**config.mk**
```make
export PLATFORM = ihp-sg13g2
export DESIGN_NAME = flag_status_unit
export DESIGN_NICKNAME = d
export VERILOG_FILES = /design/src/rtl/flag_status_unit.sv
export SDC_FILE = /design/constraint.sdc
export NUM_CORES = 1
export LEC_CHECK = 0
export BUFFER_PORTS_ARGS = -buffer_cell sg13g2_buf_2
export CAP_MARGIN = 5
export CELL_PAD_IN_SITES_DETAIL_PLACEMENT = 0
export CELL_PAD_IN_SITES_GLOBAL_PLACEMENT = 1
export CORE_AREA = 24 24 87 90
export DETAILED_ROUTE_END_ITERATION = 10
export DIE_AREA = 0 0 111 114
export GPL_TIMING_DRIVEN = 0
export PLACE_DENSITY_LB_ADDON = 0.1
export SYNTH_ARGS = -nofsm -noshare
export SYNTH_HDL_FRONTEND = slang
export SYNTH_SLANG_ARGS = --single-unit
```
**constraint.sdc**
```tcl
create_clock -name clk -period 1.4 [get_ports clk]
set_input_delay 0.07 -clock clk [delete_from_list [all_inputs] [get_ports clk]]
set_output_delay 0.07 -clock clk [all_outputs]
set_load 0.01 [all_outputs]
```
**src/rtl/flag_status_unit.sv**
```systemverilog
// flag_status_unit
// Architectural NZCV status flags, written by the EX-stage ALU and read by
// the ID-stage condition checker. It also handles MSR-style direct writes and
// a one-level exception save/restore.
// Optional feature macro: FLAG_BYPASS_EN. When it is defined, status_fwd
// carries the next-state flags so the following instruction needs no bubble.
// When it is undefined, status_fwd is the registered status.
module flag_status_unit #(
    parameter int         WIDTH       = 32,
    parameter logic [3:0] RESET_FLAGS = 4'b0000
) (
    input  logic             clk,
    input  logic             rst_n,
    input  logic             stall,
    input  logic             flush,
    input  logic             ex_valid,
    input  logic             ex_s,
    input  logic [3:0]       ex_cmd,
    input  logic [WIDTH-1:0] alu_result,
    input  logic             alu_c,
    input  logic             alu_v,
    input  logic             msr_valid,
    input  logic [3:0]       msr_data,
    input  logic             exc_entry,
    input  logic             exc_return,
    output logic [3:0]       status,
    output logic [3:0]       status_fwd,
    output logic [3:0]       saved_status,
    output logic             in_exc
);

    typedef enum logic [0:0] {
        ST_NORMAL = 1'b0,
        ST_EXC    = 1'b1
    } state_t;

    state_t     r_state;
    logic [3:0] r_status;
    logic [3:0] r_saved;
    logic       r_in_exc;

    logic [3:0] w_gen_flags;
    logic [3:0] w_next_status;
    logic       w_ret_take;
    logic       w_ex_take;

    // Build {N,Z,C,V} from an ALU result. Only the arithmetic commands
    // (0010..0101) produce a new carry and overflow. Every other command
    // keeps the current C and V.
    function automatic logic [3:0] gen_flags(
        input logic [WIDTH-1:0] res,
        input logic [3:0]       cmd,
        input logic             c_in,
        input logic             v_in,
        input logic [3:0]       cur
    );
        logic n_f;
        logic z_f;
        logic is_arith;
        n_f      = res[WIDTH-1];
        z_f      = (res == {WIDTH{1'b0}});
        is_arith = (cmd >= 4'd2) && (cmd <= 4'd5);
        if (is_arith) begin
            gen_flags = {n_f, z_f, c_in, v_in};
        end else begin
            gen_flags = {n_f, z_f, cur[1], cur[0]};
        end
    endfunction

    // Decode which update sources qualify this cycle, then pick the next
    // flags. The checks run in priority order, so the first match wins.
    always_comb begin
        w_ret_take    = exc_return && (r_state == ST_EXC);
        w_ex_take     = ex_valid && ex_s && !flush;
        w_gen_flags   = gen_flags(alu_result, ex_cmd, alu_c, alu_v, r_status);
        w_next_status = r_status;
        if (w_ret_take) begin
            w_next_status = r_saved;
        end else if (exc_entry) begin
            // The instruction is squashed, so its flag update and any MSR
            // write are dropped.
            w_next_status = r_status;
        end else if (w_ex_take) begin
            w_next_status = w_gen_flags;
        end else if (msr_valid) begin
            w_next_status = msr_data;
        end else begin
            w_next_status = r_status;
        end
    end

    // Flag register plus the NORMAL/EXC machine with its shadow copy.
    // A stall freezes all of this state.
    always_ff @(posedge clk or negedge rst_n) begin
        if (!rst_n) begin
            r_state  <= ST_NORMAL;
            r_status <= RESET_FLAGS;
            r_saved  <= RESET_FLAGS;
            r_in_exc <= 1'b0;
        end else if (!stall) begin
            r_status <= w_next_status;
            case (r_state)
                ST_NORMAL: begin
                    // exc_return is ignored here.
                    if (exc_entry) begin
                        r_saved  <= r_status;
                        r_state  <= ST_EXC;
                        r_in_exc <= 1'b1;
                    end
                end
                ST_EXC: begin
                    if (exc_return) begin
                        r_state  <= ST_NORMAL;
                        r_in_exc <= 1'b0;
                    end else if (exc_entry) begin
                        // A nested entry refreshes the single shadow slot.
                        r_saved <= r_status;
                    end
                end
                default: begin
                    r_state  <= ST_NORMAL;
                    r_in_exc <= 1'b0;
                end
            endcase
        end
    end

    assign status       = r_status;
    assign saved_status = r_saved;
    assign in_exc       = r_in_exc;

`ifdef FLAG_BYPASS_EN
    // Forward the flags the next edge will load. During reset and during a
    // stall, show the registered value.
    assign status_fwd = (!rst_n || stall) ? r_status : w_next_status;
`else
    assign status_fwd = r_status;
`endif

endmodule

```
==> results.yml <==
outcome:
  status: "complete, no violations"
critical_path:
  crit_buf_inv: 0
  path_max_fanout: 7
  cp_slowest_cell: "dfrbpq_1"
  critPathTopFamily: "simple AND/OR/NAND/NOR gates"
  endpoint_kind: "flop"
  cp.required_ns: 1.45
  slowest_delay_ns: 0.26
  start_kind: "flop"
  startpoint: "r_state"
  cp.arrival_ns: 0.92
  crit_chain: "nand2_2, nand2_1, mux2_1"
  r2r_start: "r_state"
  worstSetupPathType: "reg -> reg"
finish:
  drive_above_1_share: 0.546
  multiInputGateArea_um2: 601
  layout.nets: 183
  area_delta_synth_final_pct: 52.1
  ff_latch_area_um2: 490
  fillers: 266
  antenna_cells: 0
logic_synthesis:
  synth_nets: 115
  synth_top_area_frac: 0.428
  yosys-top-cells-area: "dfrbpq_1, mux2_1, nor4_1, mux2_2, a21o_1"
  synth_common_cells: "mux2_1, dfrbpq_1, nor4_1, buf_1, nand2_1"
  synth-seq-area-share: 0.428
  post-synth-top-count-cell: "mux2_1"
  synth_flop_cell: "dfrbpq_1"
  synth_area_um2: 1140
  synthCells: 64
  synth_area_leader_cell: "dfrbpq_1"
  yosys_warnings: 1
  synth.distinct_cells: 21
  ys_ff_latch: 10
  synth_area_per_cell_um2: 17.9
clock_tree:
  clock-sinks: 10
  cts.reportedPaths.clkPinSlew_ns: 0.05
  clockBufferDepth: 2
  cts.repair.resized: 0
  cts_tree: "done"
  cts_hold_buffers: 0
  postCtsSetupRepairBufs: 0
  htreeDepth: 1
  root_buffer: "buf_2"
  cts_buffers: 3
  clock_latency_ns: 0.16
die:
  die_h_um: 114
  io_pins: 64
  dieArea_um2: 12700
  n_tap_cell: 0
  start_util: 0.301
  fp.dieW_um: 111
  num_rows: 16
  core-area_um2: 3800
route:
  dr_total_vias: 636
  drt-pass1-iter-count: 4
  viasPerCell: 4.89
  dr_wl_metal4_um: 0
  wl_per_cell_um: 29.2
  metal3_length_um: 1800
  ant_nets: 0
  drt-initial-drc-count: 30
  metal2Wirelength_um: 2000
  drc: 0
  drt_wl_total_um: 3800
power:
  power_density_nw_per_um2: 557
  p_leak_nw: 134
  max-vdd-ir-drop_mv: 1.04
timing:
  rsz0062_at_grt: "no"
  period_needed_ns: 0.868
  final-setup-viol-count: 0
  worst_slack_ns: 0.532
  worst_pin_slew_ns: 0.231
  slew_viol_final: 0
  drv_fanout: 0
  finalHoldViolations: 0
  finalClockSkew_ns: 0.00562
  max_freq_mhz: 1150
  fin_crit_sh: 0.620
  fin_tns_setup_ns: 0
  slew-limit-headroom: 0.908
flow_run:
  cap_viol_max_count: 0
global_route:
  grt_first_pass_wirelength_um: 5340
  grt_start_max_net_pins: 9
  grt_pass1_vias: 731
  antenna_found_initial: 0
  global_route.overflow_total: 0
  track_usage: 0.0413
placement:
  portBuffers: 62
  post-place-ws_ns: 0.428
  place_congestion: 0.572
  dp_hpwl_um: 3380
hold_path:
  hold_class: "in -> async"
[placed cells by master (no fill, tap or decap), drive strengths merged]
cell / instances
a21o: 3
a21oi: 1
a221oi: 1
and2: 1
buf: 71
dfrbpq: 10
inv: 2
mux2: 14
nand2: 5
nand2b: 3
nand3: 1
nand3b: 1
nand4: 1
nor2: 2
nor3: 1
nor4: 9
o21ai: 3
xnor2: 1
[per-layer routing]
metal / track usage / vias up / share of wire
Metal5: 0 / - / 0
Metal4: 0 / 0 / 0
Metal3: 0.0688 / 0 / 0.47
Metal2: 0.101 / 261 / 0.53
Metal1: - / 375 / -
[power breakdown]
part	total [mW]	internal (mW)	switching [mW]
logic	0.301	0.186	0.115
clock network	0.102	0.0427	0.0596
registers	0.568	0.516	0.0514
[kinds of logic (layout without fill, tap and decap cells)]
family / Yosys count / in the layout / synth area share
multiplexers: 14 / 14 / 0.227
AND/OR/NAND/NOR: 24 / 24 / 0.208
XOR/XNOR: 1 / 1 / 0.0127
buffers and inverters: 7 / 73 / 0.0475
AO/OA/AOI/OAI: 8 / 8 / 0.0777
flip-flops: 10 / 10 / 0.428
[final timing paths]
kind	slack, ns	end	cells past startpoint
max reg2reg	0.53	saved_status[1]	3
min in group clk	0.13	status[2]	3
max	0.53	saved_status[1]	3
max in group asynchronous	1.02	in_exc	2
min reg2reg	0.30	in_exc	2
min	0.08	status[0]	1
[stage by stage]
| stage | power [mW] | util | hold slack (ns) | cell area, um^2 | cells |
|---|---|---|---|---|---|
| after floorplan | 0.704 | - | 0.167 | 1140 | 64 |
| after global placement | 0.879 | 0.449 | 0.285 | 1710 | 126 |
| after detailed placement | 0.889 | 0.451 | 0.251 | 1710 | 127 |
| after CTS | 0.988 | 0.458 | 0.0793 | 1740 | 130 |
| after global routing | 1.03 | 0.458 | 0.0763 | 1740 | 130 |
| final | 0.971 | 0.458 | 0.0835 | 1740 | 130 |
[worst reg2reg max path, stage delays in order (launching register included)]
cell	delay, ns
dfrbpq_1	0.26
nand2_2	0.15
nand2_1	0.16
mux2_1	0.19
[state kept, by name (all words and copies together), names as in the netlist]
name and flops:
r_state 1, status 4, in_exc 1, saved_status 4
[layout make-up]
cell class	count	area share
multi-input cells	47	0.345
repair buffers	63	0.327
flip-flops and latches	10	0.281
plain buffers	5	0.0250
clock buffers	3	0.0156
inverters	2	0.00625
Power figures use the tool's default switching activity.
